This run uses the ASAP7 PDK with modified .lib files. The gates' delay, capacitance and power values were changed, so the results differ from those of the original ASAP7. The other PDK files (.lef, .gds, wire RC) are unchanged.

## config.mk

```make
export PLATFORM = asap7
export DESIGN_NAME = airlock_sequencer
export DESIGN_NICKNAME = d
export VERILOG_FILES = /design/src/rtl/airlock_pkg.sv /design/src/rtl/airlock_sequencer_dwell_timer.sv /design/src/rtl/airlock_sequencer.sv
export SDC_FILE = /design/constraint.sdc
export NUM_CORES = 1
export LEC_CHECK = 0
export ABC_AREA = 1
export BUFFER_PORTS_ARGS = -buffer_cell BUFx4_ASAP7_75t_R
export CELL_PAD_IN_SITES_DETAIL_PLACEMENT = 1
export CELL_PAD_IN_SITES_GLOBAL_PLACEMENT = 2
export CORE_ASPECT_RATIO = 1.5
export CORE_UTILIZATION = 38
export CORNER = TC
export CTS_CLUSTER_SIZE = 10
export DETAILED_ROUTE_END_ITERATION = 6
export PLACE_DENSITY = 0.77
export SKIP_LAST_GASP = 1
export SLEW_MARGIN = 20
export SYNTH_ARGS = -nofsm -noshare
export SYNTH_HDL_FRONTEND = slang
export SYNTH_SLANG_ARGS = --single-unit
export TC_NLDM_LIB_FILES = /design/modified/asap7sc7p5t_AO_RVT_TT_nldm_211120.lib /design/modified/asap7sc7p5t_INVBUF_RVT_TT_nldm_220122.lib /design/modified/asap7sc7p5t_OA_RVT_TT_nldm_211120.lib /design/modified/asap7sc7p5t_SIMPLE_RVT_TT_nldm_211120.lib /design/modified/asap7sc7p5t_SEQ_RVT_TT_nldm_220123.lib
```

## constraint.sdc

```tcl
# times in ps, capacitances in fF
create_clock -name clock -period 355 [get_ports clock]
set_input_delay 53.25 -clock clock [delete_from_list [all_inputs] [get_ports clock]]
set_output_delay 53.25 -clock clock [all_outputs]
set_load 5 [all_outputs]
```

## src/rtl/airlock_pkg.sv

```systemverilog
// Shared types for the airlock chamber sequencer.
// State encoding and direction codes.
package airlock_pkg;

    typedef enum logic [3:0] {
        IDLE,
        INNER_OPEN,
        EVAC_START,
        EVAC_RISE,
        EVAC_FALL,
        OUTER_OPEN,
        PRESS_START,
        PRESS_RISE,
        PRESS_FALL,
        FAULT
    } airlock_state_t;

    localparam logic DIR_ARRIVE = 1'b0;
    localparam logic DIR_DEPART = 1'b1;

endpackage

```

## src/rtl/airlock_sequencer_dwell_timer.sv

```systemverilog
// Loadable down-counter that stops at 1; expired flags the last cycle.
// Shared by the door dwell and the pump watchdog.
module dwell_timer #(
    parameter int W = 4
) (
    input  logic         clock,
    input  logic         reset,
    input  logic         load,
    input  logic [W-1:0] load_val,
    input  logic         en,
    output logic         expired
);

    logic [W-1:0] count;

    always_ff @(posedge clock or posedge reset) begin
        if (reset) begin
            count <= '0;
        end else if (load) begin
            count <= load_val;
        end else if (en && count > W'(1)) begin
            count <= count - W'(1);
        end
    end

    assign expired = (count == W'(1));

endmodule

```

## src/rtl/airlock_sequencer.sv

```systemverilog
// Door/pump sequencing FSM for the interlock chamber.
// Optional pump watchdog and FAULT state: define AIRLOCK_WATCHDOG_EN.
module airlock_sequencer
    import airlock_pkg::*;
#(
    parameter int DOOR_CYCLES     = 30,
    parameter int WATCHDOG_CYCLES = 8
) (
    input  logic clock,
    input  logic reset,
    input  logic arrive_req,
    input  logic depart_req,
    input  logic press_busy,
    input  logic evac_busy,
    output logic press_start,
    output logic evac_start,
    output logic outer_door_open,
    output logic inner_door_open,
    output logic chamber_pressurized,
    output logic seq_active,
    output logic fault
);

    localparam int DW = $clog2(DOOR_CYCLES + 1);

    airlock_state_t state;
    airlock_state_t state_n;
    logic           dir;

    logic door_n;
    logic dwell_load;
    logic dwell_en;
    logic dwell_done;
    logic wd_done;

    assign door_n     = (state_n == INNER_OPEN) ||
                        (state_n == OUTER_OPEN);
    assign dwell_load = door_n && (state_n != state);
    assign dwell_en   = (state == INNER_OPEN) ||
                        (state == OUTER_OPEN);

    dwell_timer #(
        .W (DW)
    ) u_dwell (
        .clock    (clock),
        .reset    (reset),
        .load     (dwell_load),
        .load_val (DW'(DOOR_CYCLES)),
        .en       (dwell_en),
        .expired  (dwell_done)
    );

`ifdef AIRLOCK_WATCHDOG_EN
    localparam int WW = $clog2(WATCHDOG_CYCLES + 1);

    logic wd_load;
    logic wd_en;

    // Armed with the start pulse so the limit counts from the pulse itself.
    assign wd_load = (state_n != state) &&
                     ((state_n == EVAC_START) ||
                      (state_n == PRESS_START));
    assign wd_en   = (state == EVAC_START) ||
                     (state == EVAC_RISE) ||
                     (state == PRESS_START) ||
                     (state == PRESS_RISE);

    dwell_timer #(
        .W (WW)
    ) u_watchdog (
        .clock    (clock),
        .reset    (reset),
        .load     (wd_load),
        .load_val (WW'(WATCHDOG_CYCLES)),
        .en       (wd_en),
        .expired  (wd_done)
    );
`else
    assign wd_done = 1'b0;
`endif

    always_comb begin
        state_n = state;
        unique case (state)
            IDLE: begin
                if (arrive_req) begin
                    state_n = EVAC_START;
                end else if (depart_req) begin
                    state_n = INNER_OPEN;
                end
            end
            INNER_OPEN: begin
                if (dwell_done) begin
                    state_n = (dir == DIR_DEPART) ? EVAC_START : IDLE;
                end
            end
            EVAC_START: state_n = EVAC_RISE;
            EVAC_RISE: begin
                if (evac_busy) begin
                    state_n = EVAC_FALL;
                end else if (wd_done) begin
                    state_n = FAULT;
                end
            end
            EVAC_FALL: begin
                if (!evac_busy) begin
                    state_n = OUTER_OPEN;
                end
            end
            OUTER_OPEN: begin
                if (dwell_done) begin
                    state_n = PRESS_START;
                end
            end
            PRESS_START: state_n = PRESS_RISE;
            PRESS_RISE: begin
                if (press_busy) begin
                    state_n = PRESS_FALL;
                end else if (wd_done) begin
                    state_n = FAULT;
                end
            end
            PRESS_FALL: begin
                if (!press_busy) begin
                    state_n = (dir == DIR_DEPART) ? IDLE : INNER_OPEN;
                end
            end
`ifdef AIRLOCK_WATCHDOG_EN
            FAULT:   state_n = FAULT;
`else
            FAULT:   state_n = IDLE;
`endif
            default: state_n = IDLE;
        endcase
    end

    always_ff @(posedge clock or posedge reset) begin
        if (reset) begin
            state               <= IDLE;
            dir                 <= DIR_ARRIVE;
            press_start         <= 1'b0;
            evac_start          <= 1'b0;
            outer_door_open     <= 1'b0;
            inner_door_open     <= 1'b0;
            chamber_pressurized <= 1'b1;
            seq_active          <= 1'b0;
        end else begin
            state <= state_n;
            if (state == IDLE && state_n != IDLE) begin
                dir <= arrive_req ? DIR_ARRIVE : DIR_DEPART;
            end
            press_start     <= (state_n == PRESS_START);
            evac_start      <= (state_n == EVAC_START);
            outer_door_open <= (state_n == OUTER_OPEN);
            inner_door_open <= (state_n == INNER_OPEN);
            seq_active      <= (state_n != IDLE);
            if (state == EVAC_FALL && state_n != EVAC_FALL) begin
                chamber_pressurized <= 1'b0;
            end else if (state == PRESS_FALL && state_n != PRESS_FALL) begin
                chamber_pressurized <= 1'b1;
            end
        end
    end

`ifdef AIRLOCK_WATCHDOG_EN
    always_ff @(posedge clock or posedge reset) begin
        if (reset) begin
            fault <= 1'b0;
        end else begin
            fault <= (state_n == FAULT);
        end
    end
`else
    assign fault = 1'b0;
`endif

endmodule

```

## asap7_excerpts/config.mk

```make
# From asap7/config.mk (excerpt)
# A value set with ?= is a default, which the design's own settings replace.
export DONT_USE_CELLS          = *x1p*_ASAP7* *xp*_ASAP7*
export DONT_USE_CELLS          += SDF* ICG*
export IO_PLACER_H             ?= M4
export IO_PLACER_V             ?= M5
export MIN_ROUTING_LAYER       ?= M2
export MIN_CLK_ROUTING_LAYER   ?= M4
export MAX_ROUTING_LAYER       ?= M7
```

## asap7_excerpts/tech.lef

```lef
# From asap7/lef/asap7_tech_1x_201209.lef (excerpt)
LAYER M2
  TYPE ROUTING ;
  DIRECTION HORIZONTAL ;
  WIDTH 0.018 ;
  PITCH 0.045 0.036 ;
END M2
LAYER M3
  TYPE ROUTING ;
  DIRECTION VERTICAL ;
  PITCH 0.036 ;
  WIDTH 0.018 ;
END M3
LAYER M4
  TYPE ROUTING ;
  DIRECTION HORIZONTAL ;
  PITCH 0.048 ;
  WIDTH 0.024 ;
END M4
LAYER M5
  TYPE ROUTING ;
  DIRECTION VERTICAL ;
  PITCH 0.048 ;
  WIDTH 0.024 ;
END M5
LAYER M6
  TYPE ROUTING ;
  DIRECTION HORIZONTAL ;
  PITCH 0.064 ;
  WIDTH 0.032 ;
END M6
LAYER M7
  TYPE ROUTING ;
  DIRECTION VERTICAL ;
  PITCH 0.064 ;
  WIDTH 0.032 ;
  TYPE ROUTING ;
  DIRECTION VERTICAL ;
END M7
# From asap7/lef/asap7sc7p5t_28_R_1x_220121a.lef (excerpt)
SITE asap7sc7p5t
  CLASS CORE ;
  SIZE 0.054 BY 0.270 ;
END asap7sc7p5t
```

## asap7_excerpts/setRC.tcl

```tcl
# From asap7/setRC.tcl (excerpt)
# Resistance in kohm and capacitance in fF, per um of wire. Final timing uses extracted values instead.
set_layer_rc -layer M2 -resistance 4.62311E-02 -capacitance 1.84542E-01
set_layer_rc -layer M3 -resistance 3.63251E-02 -capacitance 1.53955E-01
set_layer_rc -layer M4 -resistance 2.03083E-02 -capacitance 1.89434E-01
set_layer_rc -layer M5 -resistance 1.93005E-02 -capacitance 1.71593E-01
set_layer_rc -layer M6 -resistance 1.18619E-02 -capacitance 1.76146E-01
set_layer_rc -layer M7 -resistance 1.25311E-02 -capacitance 1.47030E-01
set_wire_rc -signal -resistance 3.23151E-02 -capacitance 1.73323E-01
set_wire_rc -clock -resistance 5.13971E-02 -capacitance 1.44549E-01
```

## asap7_excerpts/modified/cells.lib

```liberty
/* modified .lib: these are not the original PDK's values */
/* Excerpt of the modified library that the flow read. It holds, for a selection of cell families,
   the type with the most instances after synthesis (run 1). It also covers part of the worst setup
   path after layout (run 1). Some of that path's arcs have their delay table, with only the index
   points near the path's slews and loads. Further tables are examples, with their first few index
   points only. All files have the units and conditions of the first. Other cells, attributes and
   tables are omitted. */
/* /design/modified/asap7sc7p5t_AO_RVT_TT_nldm_211120.lib (modified) */
library (asap7sc7p5t_AO_RVT_TT_nldm_211120) {
  delay_model : table_lookup;
  capacitive_load_unit (1,ff);
  leakage_power_unit : "1pW";
  time_unit : "1ps";
  voltage_unit : "1V";
  nom_voltage : 0.7;
  lu_table_template (delay_template_7x7_x1) {
    variable_1 : input_net_transition;
    variable_2 : total_output_net_capacitance;
  }
  cell (AOI21x1_ASAP7_75t_R) {
    area : 0.11664;
    leakage_power () {
      value : 350.407;
    }
    pin (Y) {
      direction : output;
      function : "(!A1 * !B) + (!A2 * !B)";
      timing () {
        related_pin : "A2";
        timing_sense : negative_unate;
        timing_type : combinational;
        cell_rise (delay_template_7x7_x1) {
          index_1 ("20, 40");
          index_2 ("0.36, 0.72, 1.44");
          values ( \
            "12.7185, 14.3986, 17.5131", \
            "15.9878, 18.0299, 21.7832" \
          );
        }
      }
    }
    pin (A1) {
      direction : input;
      capacitance : 1.11252;
    }
    pin (A2) {
      direction : input;
      capacitance : 0.963289;
    }
    pin (B) {
      direction : input;
      capacitance : 1.13437;
    }
  }
}
/* /design/modified/asap7sc7p5t_INVBUF_RVT_TT_nldm_220122.lib (modified) */
library (asap7sc7p5t_INVBUF_RVT_TT_nldm_211120) {
  lu_table_template (delay_template_7x7_x1) {
    variable_1 : input_net_transition;
    variable_2 : total_output_net_capacitance;
  }
  power_lut_template (power_template_7x7_x1) {
    variable_1 : input_transition_time;
    variable_2 : total_output_net_capacitance;
  }
  cell (BUFx6f_ASAP7_75t_R) {
    area : 0.1458;
    leakage_power () {
      value : 634.372;
    }
    pin (Y) {
      direction : output;
      function : "A";
      timing () {
        related_pin : "A";
        timing_sense : positive_unate;
        timing_type : combinational;
        cell_rise (delay_template_7x7_x1) {
          index_1 ("5, 10");
          index_2 ("2.88, 5.76");
          values ( \
            "16.8922, 19.677", \
            "18.8829, 21.6619" \
          );
        }
      }
    }
    pin (A) {
      direction : input;
      capacitance : 1.35924;
    }
  }
  cell (INVx1_ASAP7_75t_R) {
    area : 0.04374;
    leakage_power () {
      value : 143.756;
    }
    pin (Y) {
      direction : output;
      function : "!A";
      timing () {
        related_pin : "A";
        timing_sense : negative_unate;
        timing_type : combinational;
        cell_rise (delay_template_7x7_x1) {
          index_1 ("5, 10, 20, 40");
          index_2 ("0.72, 1.44, 2.88, 5.76");
          values ( \
            "5.52572, 7.873, 12.4604, 21.5805", \
            "6.95949, 9.29272, 13.8503, 22.9904", \
            "9.27456, 12.2149, 16.9317, 25.966", \
            "12.5519, 16.5589, 22.5889, 31.9695" \
          );
        }
      }
      internal_power () {
        related_pin : "A";
        rise_power (power_template_7x7_x1) {
          index_1 ("5, 10");
          index_2 ("0.72, 1.44, 2.88");
          values ( \
            "0.0765929, 0.0785969, 0.0799508", \
            "0.0732293, 0.0751199, 0.0756989" \
          );
        }
      }
    }
    pin (A) {
      direction : input;
      capacitance : 0.694319;
    }
  }
}
/* /design/modified/asap7sc7p5t_OA_RVT_TT_nldm_211120.lib (modified) */
library (asap7sc7p5t_OA_RVT_TT_nldm_211120) {
  lu_table_template (delay_template_7x7_x1) {
    variable_1 : input_net_transition;
    variable_2 : total_output_net_capacitance;
  }
  cell (OA21x2_ASAP7_75t_R) {
    area : 0.10206;
    leakage_power () {
      value : 483.676;
    }
    pin (Y) {
      direction : output;
      function : "(A1 * B) + (A2 * B)";
      timing () {
        related_pin : "A1";
        timing_sense : positive_unate;
        timing_type : combinational;
        cell_rise (delay_template_7x7_x1) {
          index_1 ("5, 10, 20");
          index_2 ("1.44, 2.88");
          values ( \
            "27.5557, 32.3736", \
            "29.5426, 34.3572", \
            "33.8672, 38.6087" \
          );
        }
      }
    }
    pin (A1) {
      direction : input;
      capacitance : 0.488122;
    }
    pin (A2) {
      direction : input;
      capacitance : 0.514704;
    }
    pin (B) {
      direction : input;
      capacitance : 0.503936;
    }
  }
}
/* /design/modified/asap7sc7p5t_SIMPLE_RVT_TT_nldm_211120.lib (modified) */
library (asap7sc7p5t_SIMPLE_RVT_TT_nldm_211120) {
  lu_table_template (delay_template_7x7_x1) {
    variable_1 : input_net_transition;
    variable_2 : total_output_net_capacitance;
  }
  power_lut_template (power_template_7x7_x1) {
    variable_1 : input_transition_time;
    variable_2 : total_output_net_capacitance;
  }
  cell (AND3x1_ASAP7_75t_R) {
    area : 0.08748;
    leakage_power () {
      value : 149.125;
    }
    pin (Y) {
      direction : output;
      function : "(A * B * C)";
      timing () {
        related_pin : "A";
        timing_sense : positive_unate;
        timing_type : combinational;
        cell_rise (delay_template_7x7_x1) {
          index_1 ("5, 10, 20");
          index_2 ("0.72, 1.44");
          values ( \
            "19.4938, 22.8602", \
            "20.6471, 24.0555", \
            "23.1979, 26.5084" \
          );
        }
      }
    }
    pin (A) {
      direction : input;
      capacitance : 0.524882;
    }
    pin (B) {
      direction : input;
      capacitance : 0.492183;
    }
    pin (C) {
      direction : input;
      capacitance : 0.491538;
    }
  }
  cell (NAND2x2_ASAP7_75t_R) {
    area : 0.1458;
    leakage_power () {
      value : 465.301;
    }
    pin (Y) {
      direction : output;
      function : "(!A) + (!B)";
      timing () {
        related_pin : "A";
        timing_sense : negative_unate;
        timing_type : combinational;
        cell_rise (delay_template_7x7_x1) {
          index_1 ("5, 10");
          index_2 ("1.44, 2.88");
          values ( \
            "14.4312, 18.6817", \
            "16.8021, 20.9947" \
          );
        }
      }
    }
    pin (A) {
      direction : input;
      capacitance : 1.74907;
    }
    pin (B) {
      direction : input;
      capacitance : 1.85596;
    }
  }
  cell (NOR2x1_ASAP7_75t_R) {
    area : 0.08748;
    leakage_power () {
      value : 108.323;
    }
    pin (Y) {
      direction : output;
      function : "(!A * !B)";
      timing () {
        related_pin : "B";
        timing_sense : negative_unate;
        timing_type : combinational;
        cell_rise (delay_template_7x7_x1) {
          index_1 ("10, 20, 40");
          index_2 ("0.72, 1.44, 2.88");
          values ( \
            "8.74211, 11.4565, 16.5352", \
            "11.0501, 14.2427, 19.4607", \
            "14.108, 18.3725, 25.0745" \
          );
        }
      }
      internal_power () {
        related_pin : "B";
        rise_power (power_template_7x7_x1) {
          index_1 ("5, 10, 20");
          index_2 ("0.72, 1.44");
          values ( \
            "0.155095, 0.158135", \
            "0.150178, 0.154855", \
            "0.146802, 0.149294" \
          );
        }
      }
    }
    pin (A) {
      direction : input;
      capacitance : 0.86117;
    }
    pin (B) {
      direction : input;
      capacitance : 0.874775;
    }
  }
  cell (NOR2x2_ASAP7_75t_R) {
    area : 0.1458;
    pin (Y) {
      direction : output;
      function : "(!A * !B)";
      timing () {
        related_pin : "B";
        timing_sense : negative_unate;
        timing_type : combinational;
        cell_rise (delay_template_7x7_x1) {
          index_1 ("10, 20, 40");
          index_2 ("1.44, 2.88");
          values ( \
            "8.90186, 11.5861", \
            "11.1854, 14.409", \
            "14.2404, 18.4461" \
          );
        }
      }
    }
    pin (A) {
      direction : input;
      capacitance : 1.66048;
    }
    pin (B) {
      direction : input;
      capacitance : 1.76371;
    }
  }
  cell (NOR3x1_ASAP7_75t_R) {
    area : 0.16038;
    pin (Y) {
      direction : output;
      function : "(!A * !B * !C)";
      timing () {
        related_pin : "C";
        timing_sense : negative_unate;
        timing_type : combinational;
        cell_fall (delay_template_7x7_x1) {
          index_1 ("5, 10, 20");
          index_2 ("1.44, 2.88");
          values ( \
            "12.9005, 17.363", \
            "14.4074, 18.9232", \
            "17.5303, 21.9632" \
          );
        }
      }
    }
    pin (A) {
      direction : input;
      capacitance : 1.13162;
    }
    pin (B) {
      direction : input;
      capacitance : 1.09926;
    }
    pin (C) {
      direction : input;
      capacitance : 1.06227;
    }
  }
  cell (TIEHIx1_ASAP7_75t_R) {
    area : 0.04374;
    leakage_power () {
      value : 1.20126;
    }
    pin (H) {
      direction : output;
      function : "1";
    }
  }
  cell (XOR2x2_ASAP7_75t_R) {
    area : 0.16038;
    leakage_power () {
      value : 382.872;
    }
    pin (Y) {
      direction : output;
      function : "(A * !B) + (!A * B)";
      timing () {
        related_pin : "A";
        timing_sense : positive_unate;
        timing_type : combinational;
        when : "!B";
        cell_rise (delay_template_7x7_x1) {
          index_1 ("5, 10");
          index_2 ("1.44, 2.88");
          values ( \
            "23.5173, 27.5057", \
            "24.7488, 28.7345" \
          );
        }
      }
    }
    pin (A) {
      direction : input;
      capacitance : 1.11421;
    }
    pin (B) {
      direction : input;
      capacitance : 1.17616;
    }
  }
}
/* /design/modified/asap7sc7p5t_SEQ_RVT_TT_nldm_220123.lib (modified) */
library (asap7sc7p5t_SEQ_RVT_TT_nldm_220123) {
  lu_table_template (delay_template_7x7) {
    variable_1 : input_net_transition;
    variable_2 : total_output_net_capacitance;
  }
  power_lut_template (passive_power_template_7x1) {
    variable_1 : input_transition_time;
  }
  cell (DFFASRHQNx1_ASAP7_75t_R) {
    area : 0.37908;
    leakage_power () {
      value : 640.592;
    }
    pin (QN) {
      direction : output;
      function : "IQN";
      timing () {
        related_pin : "CLK";
        timing_sense : non_unate;
        timing_type : rising_edge;
        cell_rise (delay_template_7x7) {
          index_1 ("10, 20, 40");
          index_2 ("1.44, 2.88, 5.76");
          values ( \
            "80.3099, 92.088, 111.557", \
            "84.9643, 96.7296, 116.192", \
            "92.6415, 104.422, 123.89" \
          );
        }
      }
    }
    pin (CLK) {
      direction : input;
      capacitance : 0.402722;
      internal_power () {
        when : "(!D * !RESETN * !SETN * !QN)";
        rise_power (passive_power_template_7x1) {
          index_1 ("5, 10");
          values ( \
            "0.221622, 0.21921" \
          );
        }
      }
    }
    pin (D) {
      direction : input;
      capacitance : 0.488661;
    }
    pin (RESETN) {
      direction : input;
      capacitance : 0.643617;
    }
    pin (SETN) {
      direction : input;
      capacitance : 0.939122;
    }
    ff (IQN,IQNN) {
      clear : "!SETN";
      clocked_on : "CLK";
      next_state : "!D";
      preset : "!RESETN";
    }
  }
}
```

The following results are with the modified .lib, not the original.
Word level (Yosys, flattened, before mapping). Index checks and enable logic that the tools add are counted.

Magnitude comparators: 1. Reduce and logical (&&, ||, !) cells: 11. Equal/unequal tests: 16. $add $sub $neg: 1. Mux-type cells: 16.

Operator list (number): $pmux 4 s9 (1); $mux 4 (8); $eq 4x3->1 const B (6); $eq 4x2->1 const B (3); $mux 5 (2); $eq 4x1->1 const B (2); $eq 5x1->1 const B (1); $gt 5x1->1 const B (1); $logic_and 1x1->1 (5); $sub 5x1->5 const B (1); $eq 4x4->1 const B (1); $logic_not 4->1 (1); $mux 1 (4); $ne 4x3->1 const B (1); $ne 4x4->1 (1); $ne 4x4->1 const B (1); $reduce_bool 2->1 (2); $reduce_bool 4->1 (1); $logic_or 1x1->1 (2); $mux 2 (1).

Word-level logic and storage cells: 54. Output and inout port bits: 7. Bits in registers: 16. Bits of input ports: 6.

Longest topological paths before layout. Gate-level depths: netlist (run 1).

Depth after elaboration: 7. Gate-level depth with buffers: 12. Gate-level depth less buffers: 12.

Cells and area by module. A second synthesis (run 1) with hierarchy kept.

Cells, all modules: 153. Area, all modules: 18.575 µm².

Modules (own cells, without submodules): airlock_sequencer (seq. area each 4.170 µm², area each 11.402 µm², instances 1, cells an instance 94); dwell_timer (seq. area each 1.895 µm², area each 7.173 µm², instances 1, cells an instance 59).

Least setup slack after synthesis (run 1). OpenSTA, ideal clock, no wires.

Kind: flip-flop to flip-flop. Start point: register state[0]. End point: register u_dwell.count[3]. Arrival: 272.9 ps. Clock period less this slack: 298.0 ps. Data required time: 329.9 ps. Setup slack: 57.0 ps. Buffers on the path: 0. Stages on the path, launching flop included: 11. Setup time: 25.1 ps. Cells stage by stage: DFFASRHQNx1 AND2x4 NAND2x2 NOR2x2 NOR2x1 INVx1 NOR2x1 AND2x4 AND3x4 NOR2x2 INVx3.

Longest elaborated chain between the ends: 7. Elaborated cells between the ends (all ways): 27. Those cells by class: eq/ne: 11; mux: 10; reduce/logical: 6.

RTL lines: from (decl) (RTL line airlock_sequencer.sv:26) `airlock_state_t state;`; from (signal assigned) (RTL line airlock_sequencer.sv:148) `state <= state_n;`; $mux 4 (RTL line airlock_sequencer.sv:88) `end else if (depart_req) begin`; $mux 4 (RTL line airlock_sequencer.sv:86) `if (arrive_req) begin`; $pmux 4 s9 (RTL line airlock_sequencer.sv:84) `unique case (state)`; $eq 4x1->1 or $eq 4x3->1 (tied branches) (RTL line airlock_sequencer.sv:36, airlock_sequencer.sv:37); $logic_or 1x1->1 (RTL line airlock_sequencer.sv:36) `assign door_n = (state_n == INNER_OPEN) ||`; $logic_and 1x1->1 (RTL line airlock_sequencer.sv:38) `assign dwell_load = door_n && (state_n != state);`; $mux 5 or $reduce_bool 2->1 (tied branches); to (signal assigned) (RTL line airlock_sequencer_dwell_timer.sv:20) `count <= load_val;`; to (signal assigned) (RTL line airlock_sequencer_dwell_timer.sv:22) `count <= count - W'(1);`; to (decl) (RTL line airlock_sequencer_dwell_timer.sv:14) `logic [W-1:0] count;`.

Parallel ways exist; a longest one is shown, timed or not. A chain may end at the register's enable or synchronous reset.

Worst setup path after layout (run 1).
Start point: register state[0]. End point: register dir.

Elaborated cells between the ends (all ways): 20. Those cells by class: eq/ne: 8; mux: 9; reduce/logical: 3.

RTL lines: $eq 4x4->1, or another cell as far along (RTL line airlock_sequencer.sv:84); $pmux 4 s9 (*) (RTL line airlock_sequencer.sv:84); via state_n[2] (RTL line airlock_sequencer.sv:27) `airlock_state_t state_n;`; $reduce_bool 4->1 (*) (RTL line airlock_sequencer.sv:149) `if (state == IDLE && state_n != IDLE) begin`; $logic_and 1x1->1 (*) (RTL line airlock_sequencer.sv:149); to (signal assigned) (RTL line airlock_sequencer.sv:150) `dir <= arrive_req ? DIR_ARRIVE : DIR_DEPART;`; to (decl) (RTL line airlock_sequencer.sv:28) `logic dir;`.

The timed path passes the listed nets; every way through them passes the cells marked *.

Cells and area after synthesis (run 1), for the excerpt's cell types.
Cells by type: INVx1 (number 24, area 1.050 µm²); NOR2x1 (number 20, area 1.750 µm²); DFFASRHQNx1 (number 16, area 6.065 µm²); NOR2x2 (number 12, area 1.750 µm²); AND3x1 (number 9, area 0.787 µm²); AOI21x1 (number 4, area 0.467 µm²); NAND2x2 (number 3, area 0.437 µm²); NOR3x1 (number 2, area 0.321 µm²); XOR2x2 (number 2, area 0.321 µm²); BUFx6f (number 1, area 0.146 µm²); OA21x2 (number 1, area 0.102 µm²); TIEHIx1 (number 1, area 0.044 µm²); types not in the excerpt (12) (number 31, area 3.033 µm²); total (number 126, area 16.271 µm²).

Worst setup path after layout (run 1), arc by arc. Extracted parasitics: loads include the wires, and delays are computed at the effective capacitance, not at the whole load.

Kind: flip-flop to flip-flop. Clock arrival at the launching flip-flop: 49.8 ps.

Arc by arc: DFFASRHQNx1 (arc CLK to QN, edge in and out rise to rise, wire delay to the input 0.0 ps, input slew 30.2 ps, fanout 6, output load 5.01 fF, cell delay 114.9 ps); NOR2x1 (arc B to Y, edge in and out rise to fall, wire delay to the input 0.2 ps, input slew 81.4 ps, fanout 4, output load 3.06 fF, cell delay 32.4 ps); INVx1 (arc A to Y, edge in and out fall to rise, wire delay to the input 0.5 ps, input slew 36.3 ps, fanout 2, output load 2.23 fF, cell delay 18.8 ps); NOR2x1 (arc B to Y, edge in and out rise to fall, wire delay to the input 0.2 ps, input slew 23.0 ps, fanout 1, output load 0.97 fF, cell delay 12.0 ps); NOR2x1 (arc B to Y, edge in and out fall to rise, wire delay to the input 0.1 ps, input slew 16.1 ps, fanout 1, output load 1.02 fF, cell delay 11.4 ps); NOR2x1 (arc B to Y, edge in and out rise to fall, wire delay to the input 0.1 ps, input slew 13.7 ps, fanout 2, output load 2.63 fF, cell delay 15.0 ps); INVx2 (arc A to Y, edge in and out fall to rise, wire delay to the input 0.4 ps, input slew 22.5 ps, fanout 3, output load 2.79 fF, cell delay 12.1 ps); NOR2x1 (arc B to Y, edge in and out rise to fall, wire delay to the input 0.2 ps, input slew 14.2 ps, fanout 2, output load 1.35 fF, cell delay 11.3 ps); INVx1 (arc A to Y, edge in and out fall to rise, wire delay to the input 0.1 ps, input slew 16.4 ps, fanout 1, output load 1.26 fF, cell delay 10.4 ps); NOR3x1 (arc C to Y, edge in and out rise to fall, wire delay to the input 0.1 ps, input slew 12.6 ps, fanout 2, output load 2.03 fF, cell delay 17.0 ps); AOI21x1 (arc A2 to Y, edge in and out fall to rise, wire delay to the input 0.1 ps, input slew 21.5 ps, fanout 1, output load 1.06 fF, cell delay 16.1 ps); NOR2x1 (arc B to Y, edge in and out rise to fall, wire delay to the input 0.1 ps, input slew 19.2 ps, fanout 1, output load 1.80 fF, cell delay 14.2 ps); NOR2x2 (arc B to Y, edge in and out fall to rise, wire delay to the input 0.1 ps, input slew 18.3 ps, fanout 1, output load 0.54 fF, cell delay 8.8 ps).

Arrival: 346.5 ps. Data required time: 384.3 ps. Setup slack: 37.8 ps.

The following results are with the modified .lib, not the original.
==> results of run 1 <==
==> critical path, stage by stage, from the launching register on <==
cell and delay (ps):
DFFASRHQNx1 115, NOR2x1 32, INVx1 19, NOR2x1 12
NOR2x1 11, NOR2x1 15, INVx2 12, NOR2x1 11
INVx1 10, NOR3x1 17, AOI21x1 16, NOR2x1 14
NOR2x2 9
==> cells in the mapped netlist <==
| master | n | share of area |
|---|---|---|
| AND2x2 | 5 | 0.027 |
| AND2x4 | 3 | 0.027 |
| AND3x1 | 9 | 0.048 |
| AND3x2 | 2 | 0.013 |
| AND3x4 | 3 | 0.038 |
| AND4x1 | 1 | 0.0063 |
| AO21x1 | 1 | 0.0054 |
| AOI21x1 | 4 | 0.029 |
| BUFx2 | 1 | 0.0045 |
| BUFx6f | 1 | 0.0090 |
| DFFASRHQNx1 | 16 | 0.37 |
| INVx1 | 24 | 0.065 |
| INVx2 | 8 | 0.029 |
| INVx3 | 2 | 0.0090 |
| NAND2x1 | 3 | 0.016 |
| NAND2x2 | 3 | 0.027 |
| NOR2x1 | 20 | 0.11 |
| NOR2x2 | 12 | 0.11 |
| NOR3x1 | 2 | 0.020 |
| OA21x2 | 1 | 0.0063 |
| TIEHIx1 | 1 | 0.0027 |
| TIELOx1 | 1 | 0.0027 |
| XNOR2x2 | 1 | 0.0099 |
| XOR2x2 | 2 | 0.020 |
==> logic make-up (layout without fill, tap and decap cells) <==
group / count (synthesis) / after routing / synth area share
AND/OR/NAND/NOR: 63 / 63 / 0.4364
buffers and inverters: 36 / 49 / 0.1156
flip-flops: 16 / 16 / 0.3728
AO/OA/AOI/OAI: 6 / 6 / 0.04032
XOR/XNOR: 3 / 3 / 0.02957
other: 2 / 17 / 0.005376
==> worst max-delay path by stage <==
stage	slack, ps	cells after the start	start	endpoint
5_1_grt	26	12	state[0]	dir
3_5_place_dp	43	10	state[0]	u_dwell.count[3]
3_3_place_gp	49	11	state[0]	u_dwell.count[3]
2_1_floorplan	57	10	state[0]	u_dwell.count[3]
4_1_cts	37	12	state[0]	dir
6_report	38	12	state[0]	dir
==> metal layers <==
layer,GRT usage,vias to the layer above,share of wire
M7,0,-,0
M5,0.02266,0,0.032
M1,-,402,-
M6,0,0,0
M2,0.09293,514,0.33
M3,0.1231,18,0.59
M4,0.01471,13,0.036
==> metrics by stage <==
step / utilization / instances / area (sq um)
after floorplan: - / 141 / 16.93
after global placement: 0.4711 / 208 / 19.52
after detailed placement: 0.4711 / 208 / 19.52
after CTS: 0.4792 / 212 / 19.86
after global routing: 0.4792 / 212 / 19.86
final: 0.4792 / 212 / 19.86
==> state kept, by name, summed over array words and instances, names as in the netlist <==
signal,count
u_dwell.count,5
seq_active,1
dir,1
state,4
evac_start,1
inner_door_open,1
chamber_pressurized,1
press_start,1
outer_door_open,1
==> final cells by class <==
class	instances	area [sq um]
Fill cell	300	21.58
Multi-Input combinational cell	72	8.238
Sequential cell	16	6.065
Tap cell	58	1.691
Inverter	34	1.662
Timing Repair Buffer	11	1.123
Tie cell	17	0.7436
Clock buffer	4	0.3353
==> report_power, final <==
group          switching [mW]  internal, mW  total, mW
clock network          0.0154       0.00833     0.0237
registers              0.0185        0.0642     0.0826
logic                   0.131        0.0618      0.193
total                   0.165         0.134      0.299
==> results.md, run 1 <==
- Most frequent cells in the layout: INVx1 (24), NOR2x1 (20), DFFASRHQNx1 (16), TIEHIx1 (16), NOR2x2 (12)
- Total die area: approximately 74 sq um
- CTS tree: done
- Endpoints failing hold: 0
- Status: finished clean
- Worst Path Required: approximately 380 ps
- # rows: 29
- Commonest non-fill, non-tap cell in the layout: INVx1
- CTS buffer count: 3
- Tcrit/Tclk final: 0.8936
- GRT Total Usage: 0.05301
- GRT overflow: 0
- Post-CTS Setup Bufs: 0
- Routed WL per cell: ~1.3 um
- Via count: roughly 950
- Yosys reg bits: 16
- Final Critical Period: between 300 and 400 ps
- Vert. Die Dim: ~10 um
- Share of layout cells above drive strength 1: 0.3701
- Max_cap viols: 0
- Worst-path clk slew: a little over 30 ps
- Worst Setup Start Kind: register
- Drt total wl: 279 um
- P&R area growth vs syn: 22.05%
- Post-route worst setup slack: ~38 ps
- Leakage power: 25.60 nW
- Number of global-route vias before repair: 1,034
- Setup-failing EPs final: 0
- Clk_skew: just under 4 ps
- Power Density: 15,070 mW/mm^2
- M2 WL: 92 um
- Slew @ Worst Pin: just under 100 ps
- FMAX: 3.152 GHz
- Critical path class: reg -> reg
- TritonRoute pass-1 iters: 2
- Die width: 7.342 um
- Yosys warnings: 1
- Clk sinks: 16
- Post-route DRC violation count: 0
- Place WS: approximately 43 ps
- CP Capture Type: register
- Worst hold path type: in -> async
- FF-to-FF setup slack: roughly 38 ps
- R2r worst-path depth: 12
- Core area: 41.44 sq um
- DR vias/cell: 4.467
- Reg-to-reg startpoint: state[0]
- Nets: approximately 160
- DR iter-0 viols: 19
- Final Power: roughly 0.30 mW
- Cell variety after synth: 24
- Dpl hpwl: around 250 um
- Crit Path Max Fanout: 6
- GPL Wtd Cong: roughly 0.50
- Hold WS: 14.39 ps
- Relative slew slack: 0.6895
- Mapped Area: between 15 and 20 sq um
- # resized after CTS: 0
- First-pass GRT wire length: between 400 and 500 um
- Worst-Skew Late Latency: between 50 and 60 ps
- Post-synthesis sequential area ratio: 0.3728
- Critical path arrival: 347 ps
- Clk buf depth: 2
- Root Buffer Master: BUFx2
- Initial core utilization: 0.3927
- Synth Instances: ~130
- Hold-fix buffers at CTS: 0
- Peak VDD IR: between 4 and 5 mV
- Syn Area/Cell: approximately 0.13 sq um
- Count of input and output buffers: 11
- Pin count of the biggest net entering global routing: 17
- Count of antenna-violating nets left after detailed routing: 0
- ANT cells: 0
- M3 wire length: between 150 and 200 um
- Unrepaired setup endpoints after global routing: no
- Htree depth: 1
- Routed wl M4: roughly 10 um
- Max-slew violations: 0
- IO Count: 13
- Sum of negative setup slack: 0 ps
- Reg2reg end: dir
No activity file was read; power rests on OpenSTA's default activity.
==> run 2, diff against run 1 <==
--- a/config.mk
+++ b/config.mk
@@ -5,7 +5,7 @@
 export SDC_FILE = /design/constraint.sdc
 export NUM_CORES = 1
 export LEC_CHECK = 0
-export ABC_AREA = 1
+export ABC_AREA = 0
 export BUFFER_PORTS_ARGS = -buffer_cell BUFx4_ASAP7_75t_R
 export CELL_PAD_IN_SITES_DETAIL_PLACEMENT = 1
 export CELL_PAD_IN_SITES_GLOBAL_PLACEMENT = 2
@@ -14,7 +14,7 @@
 export CORNER = TC
 export CTS_CLUSTER_SIZE = 10
 export DETAILED_ROUTE_END_ITERATION = 6
-export PLACE_DENSITY = 0.77
+export PLACE_DENSITY_LB_ADDON = 0.12
 export SKIP_LAST_GASP = 1
 export SLEW_MARGIN = 20
 export SYNTH_ARGS = -nofsm -noshare
The following results are with the modified .lib, not the original.
==> run 2 against run 1 <==
Combinational power shrank 35%. Global-route usage shrank 0.19 points. Synthesized cell count shrank 25%. Wire length shrank 14%. Area after synthesis shrank 19%. Power shrank 23%. Register-to-register slack lost 5 ps. Sequential share of layout area grew 5.9 points. Design area shrank 16%. Die area shrank 14%. Cell count shrank 17%. Critical endpoint is now inner_door_open. Largest cell class is now sequential cells. Largest power group unchanged.
==> results.md, run 2 <==
- Status: finished clean (unchanged)
- Sum of negative setup slack: 0 ps (unchanged)
- DR vias/cell: 5.011 (was 4.467)
- Place WS: 37.94 ps (was 43.03 ps)
- Finished Layout Cells: 175 (was 212)
- Worst hold path type: in -> async (unchanged)
- Critical path arrival: 352 ps (was 347 ps)
- Util after Layout: 0.4991 (was 0.4792)
- Top reg by flops: u_dwell.count (unchanged)
- Hold-fix buffers at CTS: 0 (unchanged)
- Placed cell area: 16.43 sq um (was 19.52 sq um)
- Clk pwr share: 0.084 (was 0.079)
- Max-slew violations: 0 (unchanged)
- Number of global-route vias before repair: 946 (was 1,034)
- Worst Path Required: 384 ps (about the same)
- First-pass GRT wire length: 399 um (was 469 um)
- Htree depth: 1 (unchanged)
- Worst-path cell chain: NAND2x2 > OA21x2 > OA21x2 > OA31x2 > AND2x2 (was NOR2x1 > INVx1 > NOR2x1 > NOR2x1 > NOR2x1 > INVx2 > NOR2x1 > INVx1 > NOR3x1 > AOI21x1 > NOR2x1 > NOR2x2)
- FMAX: 3.099 GHz (was 3.152 GHz)
- Tcrit/Tclk final: 0.9089 (was 0.8936)
- # resized after CTS: 0 (unchanged)
- Commonest non-fill, non-tap cell in the layout: INVx1 (unchanged)
- Routed wl M4: 12 um (was 10 um)
- Count of input and output buffers: 11 (unchanged)
- GRT overflow: 0 (unchanged)
- Nets: 131 (was 161)
- Synth top cells by count: INVx1 (17), DFFASRHQNx1 (16), AND2x2 (7), NAND2x1 (7), AND4x1 (6) (was INVx1 (24), NOR2x1 (20), DFFASRHQNx1 (16))
- P&R area growth vs syn: 25.63% (was 22.05%)
- Max incr delay on CP: 132 ps (was 115 ps)
- Placed insts: 172 (was 208)
- Reg power frac: 0.375 (was 0.276)
- Post-route worst setup slack: 32.35 ps (was 37.75 ps)
- GRT Total Usage: 0.05109 (was 0.05301)
- Async SR Flop Fraction: 1.000 (unchanged)
- Final Power: 0.2316 mW (was 0.2992 mW)
- Yosys reg bits: 16 (unchanged)
- Root Buffer Master: BUFx2 (unchanged)
- Vert. Die Dim: 9.232 um (was 10.01 um)
- Final Critical Period: 322.6 ps (was 317.2 ps)
- Initial core utilization: 0.3973 (was 0.3927)
- Leakage power: 20.75 nW (was 25.60 nW)
- CP Capture Type: register (unchanged)
- Setup-failing EPs final: 0 (unchanged)
- Top cell by count, worst path: OA21x2 (was NOR2x1)
- Worst Setup Start Kind: register (unchanged)
- CTS buffer count: 3 (unchanged)
- Clk_skew: 4.084 ps (was 3.874 ps)
- TritonRoute pass-1 iters: 2 (unchanged)
- Post-synthesis sequential area ratio: 0.4576 (was 0.3728)
- Post-CTS Setup Bufs: 0 (unchanged)
- Clk buf depth: 2 (unchanged)
- CTS tree: done (unchanged)
- Cell variety after synth: 30 (was 24)
- IO Count: 13 (unchanged)
- Largest registers: u_dwell.count (5), state (4) (unchanged)
- Count of antenna-violating nets left after detailed routing: 0 (unchanged)
- Power Density: 13,910 mW/mm^2 (was 15,070 mW/mm^2)
- Pin count of the biggest net entering global routing: 17 (unchanged)
- Dpl hpwl: 196 um (was 245.1 um)
- Synth Instances: 95 (was 126)
- Syn Area/Cell: 0.1395 sq um (was 0.1291 sq um)
- Worst-Skew Late Latency: 49 ps (was 50 ps)
- Max FFs per register: 5 (unchanged)
- Slew @ Worst Pin: 116.6 ps (was 99.36 ps)
- Most common cell in the synthesized netlist: INVx1 (unchanged)
- Total die area: 62.97 sq um (was 73.52 sq um)
- Critical path class: reg -> reg (unchanged)
- Top cell type's share of synthesized area: 0.4576 (was 0.3728)
- Combinational power share: 0.540 (was 0.645)
- M2 WL: 72 um (was 92 um)
- Max_cap viols: 0 (unchanged)
- Crit Path Max Fanout: 10 (was 6)
- Worst-path clk slew: 30 ps (about the same)
- Yosys warnings: 1 (unchanged)
- Switching part of the total power: 0.4819 (was 0.5511)
- Die width: 6.821 um (was 7.342 um)
- Power Internal: 0.1199 mW (was 0.1343 mW)
- Drt total wl: 239 um (was 279 um)
- Most frequent cells in the layout: INVx1 (17), DFFASRHQNx1 (16), TIEHIx1 (16), BUFx4 (11) (was INVx1 (24), NOR2x1 (20), DFFASRHQNx1 (16), TIEHIx1 (16), NOR2x2 (12))
- M3 wire length: 144 um (was 166 um)
- Share of layout cells above drive strength 1: 0.2927 (was 0.3701)
- Mapped Area: 13.25 sq um (was 16.27 sq um)
- Relative slew slack: 0.6355 (was 0.6895)
- Core area: 33.36 sq um (was 41.44 sq um)
- Peak VDD IR: 4.023 mV (was 4.606 mV)
- Top_reg_cell synth: DFFASRHQNx1 (unchanged)
- DR iter-0 viols: 11 (was 19)
- Post-route DRC violation count: 0 (unchanged)
- Hold WS: 15.46 ps (was 14.39 ps)
- Endpoints failing hold: 0 (unchanged)
- Unrepaired setup endpoints after global routing: no (unchanged)
- Synth area leaders: DFFASRHQNx1 (46%), INVx1 (5.6%), AND2x2 (4.6%) (was DFFASRHQNx1 (37%), NOR2x1 (11%), NOR2x2 (11%))
- Synth area leader: DFFASRHQNx1 (unchanged)
- Cell area after layout: 16.65 sq um (was 19.86 sq um)
- GPL Wtd Cong: 0.4851 (was 0.4953)
- # rows: 26 (was 29)
- Clk sinks: 16 (unchanged)
- Routed WL per cell: 1.366 um (was 1.316 um)
- Worst path slowest cell: DFFASRHQNx1 (unchanged)
- Psw: 0.1116 mW (was 0.1649 mW)
- ANT cells: 0 (unchanged)
- Via count: 877 (was 947)
-- run 2: changes by cell type in the layout (fill, tap and decap cells not counted), sizes merged, moves of 3 or more --
cell / delta
AND3: -9
AND4: +5
BUF: +3
INV: -17
NOR2: -28
OR3: +5
-- run 2: cells by family (layout without fill, tap and decap cells) --
logic type / Yosys count / after routing / synth area share
other cells: 2 / 17 / 0.006601
flops: 16 / 16 / 0.4576
compound gates: 12 / 12 / 0.1210
xor+xnor: 3 / 3 / 0.03630
buf+inv: 22 / 35 / 0.09131
simple gates: 40 / 40 / 0.2871
-- run 2: worst paths after layout --
path	slack, ps	end	from	depth (start not counted)
setup / recovery	32	inner_door_open	state[2]	5
hold / removal	15	u_dwell.count[4]	reset	2
setup reg to reg	32	inner_door_open	state[2]	5
hold reg to reg	78	chamber_pressurized	chamber_pressurized	1
max in group asynchronous	270	chamber_pressurized	reset	2
min in group clock	33	state[3]	press_busy	2
-- run 2: area by class of cell --
| type | count | area [sq um] |
|---|---|---|
| Tap cell | 52 | 1.516 |
| Timing Repair Buffer | 15 | 1.473 |
| Fill cell | 246 | 16.71 |
| Sequential cell | 16 | 6.065 |
| Multi-Input combinational cell | 55 | 5.890 |
| Clock buffer | 3 | 0.2187 |
| Tie cell | 17 | 0.7436 |
| Inverter | 17 | 0.7436 |
-- run 2: per-layer routing --
metal,track usage,part of all wire,up-vias
M5,0.01888,0.038,0
M1,-,-,349
M7,0,0,-
M6,0,0,0
M2,0.08186,0.30,494
M4,0.01485,0.050,9
M3,0.1257,0.60,25
-- run 2: power by group through the flow --
| stage | Clock, mW | Sequential [mW] | Combinational [mW] |
|---|---|---|---|
| floorplan | 0 | 0.0815 | 0.112 |
| global placement | 0 | 0.0878 | 0.125 |
| detailed placement | 0 | 0.0886 | 0.126 |
| CTS | 0.0199 | 0.0872 | 0.126 |
| global route | 0.0210 | 0.0889 | 0.133 |
| finish | 0.0195 | 0.0869 | 0.125 |
-- run 2: worst max-delay path: cells and delay by family (launching register included) --
kind               cells  cell delay, ps
and+or+nand+nor        2              61
DFF                    1             132
AOI/OAI and AO/OA      3             110
==> run 3, diff against run 2 <==
--- a/config.mk
+++ b/config.mk
@@ -10,7 +10,7 @@
 export CELL_PAD_IN_SITES_DETAIL_PLACEMENT = 1
 export CELL_PAD_IN_SITES_GLOBAL_PLACEMENT = 2
 export CORE_ASPECT_RATIO = 1.5
-export CORE_UTILIZATION = 38
+export CORE_UTILIZATION = 37
 export CORNER = TC
 export CTS_CLUSTER_SIZE = 10
 export DETAILED_ROUTE_END_ITERATION = 6
@@ -19,5 +19,7 @@
 export SLEW_MARGIN = 20
 export SYNTH_ARGS = -nofsm -noshare
 export SYNTH_HDL_FRONTEND = slang
+export SYNTH_HIERARCHICAL = 1
+export SYNTH_MINIMUM_KEEP_SIZE = 0
 export SYNTH_SLANG_ARGS = --single-unit
 export TC_NLDM_LIB_FILES = /design/modified/asap7sc7p5t_AO_RVT_TT_nldm_211120.lib /design/modified/asap7sc7p5t_INVBUF_RVT_TT_nldm_220122.lib /design/modified/asap7sc7p5t_OA_RVT_TT_nldm_211120.lib /design/modified/asap7sc7p5t_SIMPLE_RVT_TT_nldm_211120.lib /design/modified/asap7sc7p5t_SEQ_RVT_TT_nldm_220123.lib
The following results are with the modified .lib, not the original.
==> run 3 against run 2 <==
Global-route usage increased by 0.82 points. Clock power increased by 24%. Clock skew decreased by 0.62 ps. Critical endpoint is now u_dwell/count[2]. Highest routed layer unchanged.
==> results.md, run 3 <==
- Synth top cells by count: INVx1 (24), DFFASRHQNx1 (16), AND3x1 (9) (was INVx1 (17), DFFASRHQNx1 (16), AND2x2 (7), NAND2x1 (7), AND4x1 (6))
- Setup-failing EPs final: 0 (unchanged)
- Drt total wl: 289 um (was 239 um)
- Tcrit/Tclk final: 0.9785 (was 0.9089)
- Most frequent cells in the layout: INVx1 (24), TIEHIx1 (20), DFFASRHQNx1 (16), BUFx3 (12), BUFx4 (11) (was INVx1 (17), DFFASRHQNx1 (16), TIEHIx1 (16), BUFx4 (11))
- Max FFs per register: 5 (unchanged)
- Peak VDD IR: 4.466 mV (was 4.023 mV)
- Number of global-route vias before repair: 1,066 (was 946)
- Fill count: 286 (was 246)
- # resized after CTS: 0 (unchanged)
- Relative slew slack: 0.7443 (was 0.6355)
- P&R area growth vs syn: 33.33% (was 25.63%)
- Share of layout cells above drive strength 1: 0.3176 (was 0.2927)
- Unrepaired setup endpoints after global routing: no (unchanged)
- Max_cap viols: 0 (unchanged)
- Post-synthesis sequential area ratio: 0.4347 (was 0.4576)
- Vert. Die Dim: 9.521 um (was 9.232 um)
- Most common cell in the synthesized netlist: INVx1 (unchanged)
- Place WS: 0.2573 ps (was 37.94 ps)
- Post-route worst setup slack: 7.626 ps (was 32.35 ps)
- Final Power: 0.2772 mW (was 0.2316 mW)
- Clk sinks: 16 (unchanged)
- DR vias/cell: 5.153 (was 5.011)
- Top reg by flops: u_dwell/count (was u_dwell.count)
- Top_reg_cell synth: DFFASRHQNx1 (unchanged)
- ANT cells: 0 (unchanged)
- Htree depth: 1 (unchanged)
- Async SR Flop Fraction: 1.000 (unchanged)
- Worst Path Required: 400 ps (was 384 ps)
- FMAX: 2.879 GHz (was 3.099 GHz)
- Commonest non-fill, non-tap cell in the layout: INVx1 (unchanged)
- Routed WL per cell: 1.431 um (was 1.366 um)
- GPL Wtd Cong: 0.4958 (was 0.4851)
- Clk_skew: 3.460 ps (was 4.084 ps)
- Cell variety after synth: 32 (was 30)
- Mapped Area: 13.95 sq um (was 13.25 sq um)
- Max-slew violations: 0 (unchanged)
- Util after Layout: 0.5137 (was 0.4991)
- Pin count of the biggest net entering global routing: 12 (was 17)
- Via count: 1,041 (was 877)
- # rows: 27 (was 26)
- Placed cell area: 18.02 sq um (was 16.43 sq um)
- Worst Setup Start Kind: register (unchanged)
- Total die area: 66.78 sq um (was 62.97 sq um)
- Count of antenna-violating nets left after detailed routing: 0 (unchanged)
- Post-route DRC violation count: 0 (unchanged)
- Synth area leader: DFFASRHQNx1 (unchanged)
- Die width: 7.014 um (was 6.821 um)
- TritonRoute pass-1 iters: 2 (unchanged)
- CTS buffer count: 3 (unchanged)
- DR iter-0 viols: 16 (was 11)
- Leakage power: 24.34 nW (was 20.75 nW)
- Finished Layout Cells: 202 (was 175)
- Worst hold path type: in -> async (unchanged)
- Worst-path clk slew: 31 ps (was 30 ps)
- Clk buf depth: 2 (unchanged)
- GRT overflow: 0 (unchanged)
- Power Density: 14,900 mW/mm^2 (was 13,910 mW/mm^2)
- Syn Area/Cell: 0.1316 sq um (was 0.1395 sq um)
- Top cell type's share of synthesized area: 0.4347 (was 0.4576)
- GRT Total Usage: 0.05925 (was 0.05109)
- Yosys warnings: 33 (was 1)
- Critical path class: reg -> reg (unchanged)
- Synth Instances: 106 (was 95)
- IO Count: 13 (unchanged)
- Count of input and output buffers: 11 (unchanged)
- Endpoints failing hold: 0 (unchanged)
- Initial core utilization: 0.3853 (was 0.3973)
- Core area: 36.22 sq um (was 33.36 sq um)
- Cell area after layout: 18.60 sq um (was 16.65 sq um)
- CTS tree: done (unchanged)
- Worst-Skew Late Latency: 50 ps (was 49 ps)
- Slew @ Worst Pin: 81.84 ps (was 116.6 ps)
- Yosys reg bits: 16 (unchanged)
- Nets: 155 (was 131)
- CP Capture Type: register (unchanged)
- Final Critical Period: 347.4 ps (was 322.6 ps)
- Synth area leaders: DFFASRHQNx1 (43%), INVx1 (7.5%), AND3x1 (5.6%) (was DFFASRHQNx1 (46%), INVx1 (5.6%), AND2x2 (4.6%))
- Status: finished clean (unchanged)
- Critical path arrival: 393 ps (was 352 ps)
- First-pass GRT wire length: 497 um (was 399 um)
- Crit Path Max Fanout: 9 (was 10)
- Placed insts: 195 (was 172)
- Largest registers: u_dwell/count (5), state (4) (was u_dwell.count (5), state (4))
- Root Buffer Master: BUFx2 (unchanged)
- Dpl hpwl: 237.4 um (was 196 um)
- FF-to-FF setup slack: 8 ps (was 32 ps)
-- run 3: cell types whose count changed in the layout (fill, tap and decap cells not counted), moves of 3 or more --
cell	previous run	this run
BUFx3	4	12
INVx1	17	24
AND3x1	5	9
TIEHIx1	16	20
AND2x2	7	4
AND4x1	6	3
-- run 3: power by group --
| group | internal [mW] | leakage [nW] | switching (mW) | total (mW) |
|---|---|---|---|---|
| Sequential | 0.0684 | 6.16 | 0.0143 | 0.0827 |
| Combinational | 0.0646 | 17.6 | 0.106 | 0.170 |
| Clock | 0.00834 | 0.555 | 0.0159 | 0.0242 |
-- run 3: worst paths after layout --
| check | from | to | cells after the start |
|---|---|---|---|
| worst max-delay path | u_dwell/count[1] | u_dwell/count[2] | 9 |
| worst min-delay path | reset | u_dwell/count[1] | 3 |
| worst max register to register | u_dwell/count[1] | u_dwell/count[2] | 9 |
| worst min register to register | chamber_pressurized | chamber_pressurized | 2 |
| max in group asynchronous | reset | chamber_pressurized | 3 |
| min in group clock | arrive_req | evac_start | 2 |
-- run 3: critical path, stage by stage, from the launching register on --
cell and delay [ps]:
DFFASRHQNx1 94, AND4x2 45, AND2x4 20, NOR2x1 8
OA211x2 41, OR3x1 33, AND2x4 25, INVx3 14
NAND2x1 16, OA221x2 44
-- run 3: kinds of logic (layout without fill, tap and decap cells) --
| kind of cell | Yosys count | after routing | share of synthesized area |
|---|---|---|---|
| and+or+nand+nor | 38 | 38 | 0.2612 |
| buffers and inverters | 30 | 53 | 0.1129 |
| AOI/OAI and AO/OA | 19 | 19 | 0.1818 |
| DFF | 16 | 16 | 0.4347 |
| other | 3 | 22 | 0.009404 |
-- run 3: timing repair --
action                                  CTS  global route
endpoints found under the hold margin     5             0
pin swaps                                 0             0
hold buffers                              1             0
setup buffers                             1             1
endpoints found under the setup margin    2             1
-- run 3: stage by stage --
stage | hold slack (ps) | setup TNS, ps
after floorplan | 29.82 | -1.426
after global placement | 60.88 | 0
after detailed placement | 61.43 | 0
after CTS | 16.45 | 0
after global routing | 15.70 | 0
final | 17.89 | 0
-- run 3: metal layers --
layer,up-vias,track usage,wire [um]
M7,-,0,0
M6,0,0,0
M5,0,0.02848,14
M4,14,0.01241,12
M3,42,0.1420,173
M2,573,0.1018,88
M1,412,-,-
-- run 3: cell type report --
cell class	instances	area, sq um	share of cell area
flip-flops and latches	16	6.065	0.3260
repair buffers	24	2.245	0.1207
well taps	54	1.575	0.08464
inverters	25	1.123	0.06034
tie cells	22	0.9623	0.05172
clock buffers	4	0.3353	0.01803
multi-input cells	57	6.299	0.3386
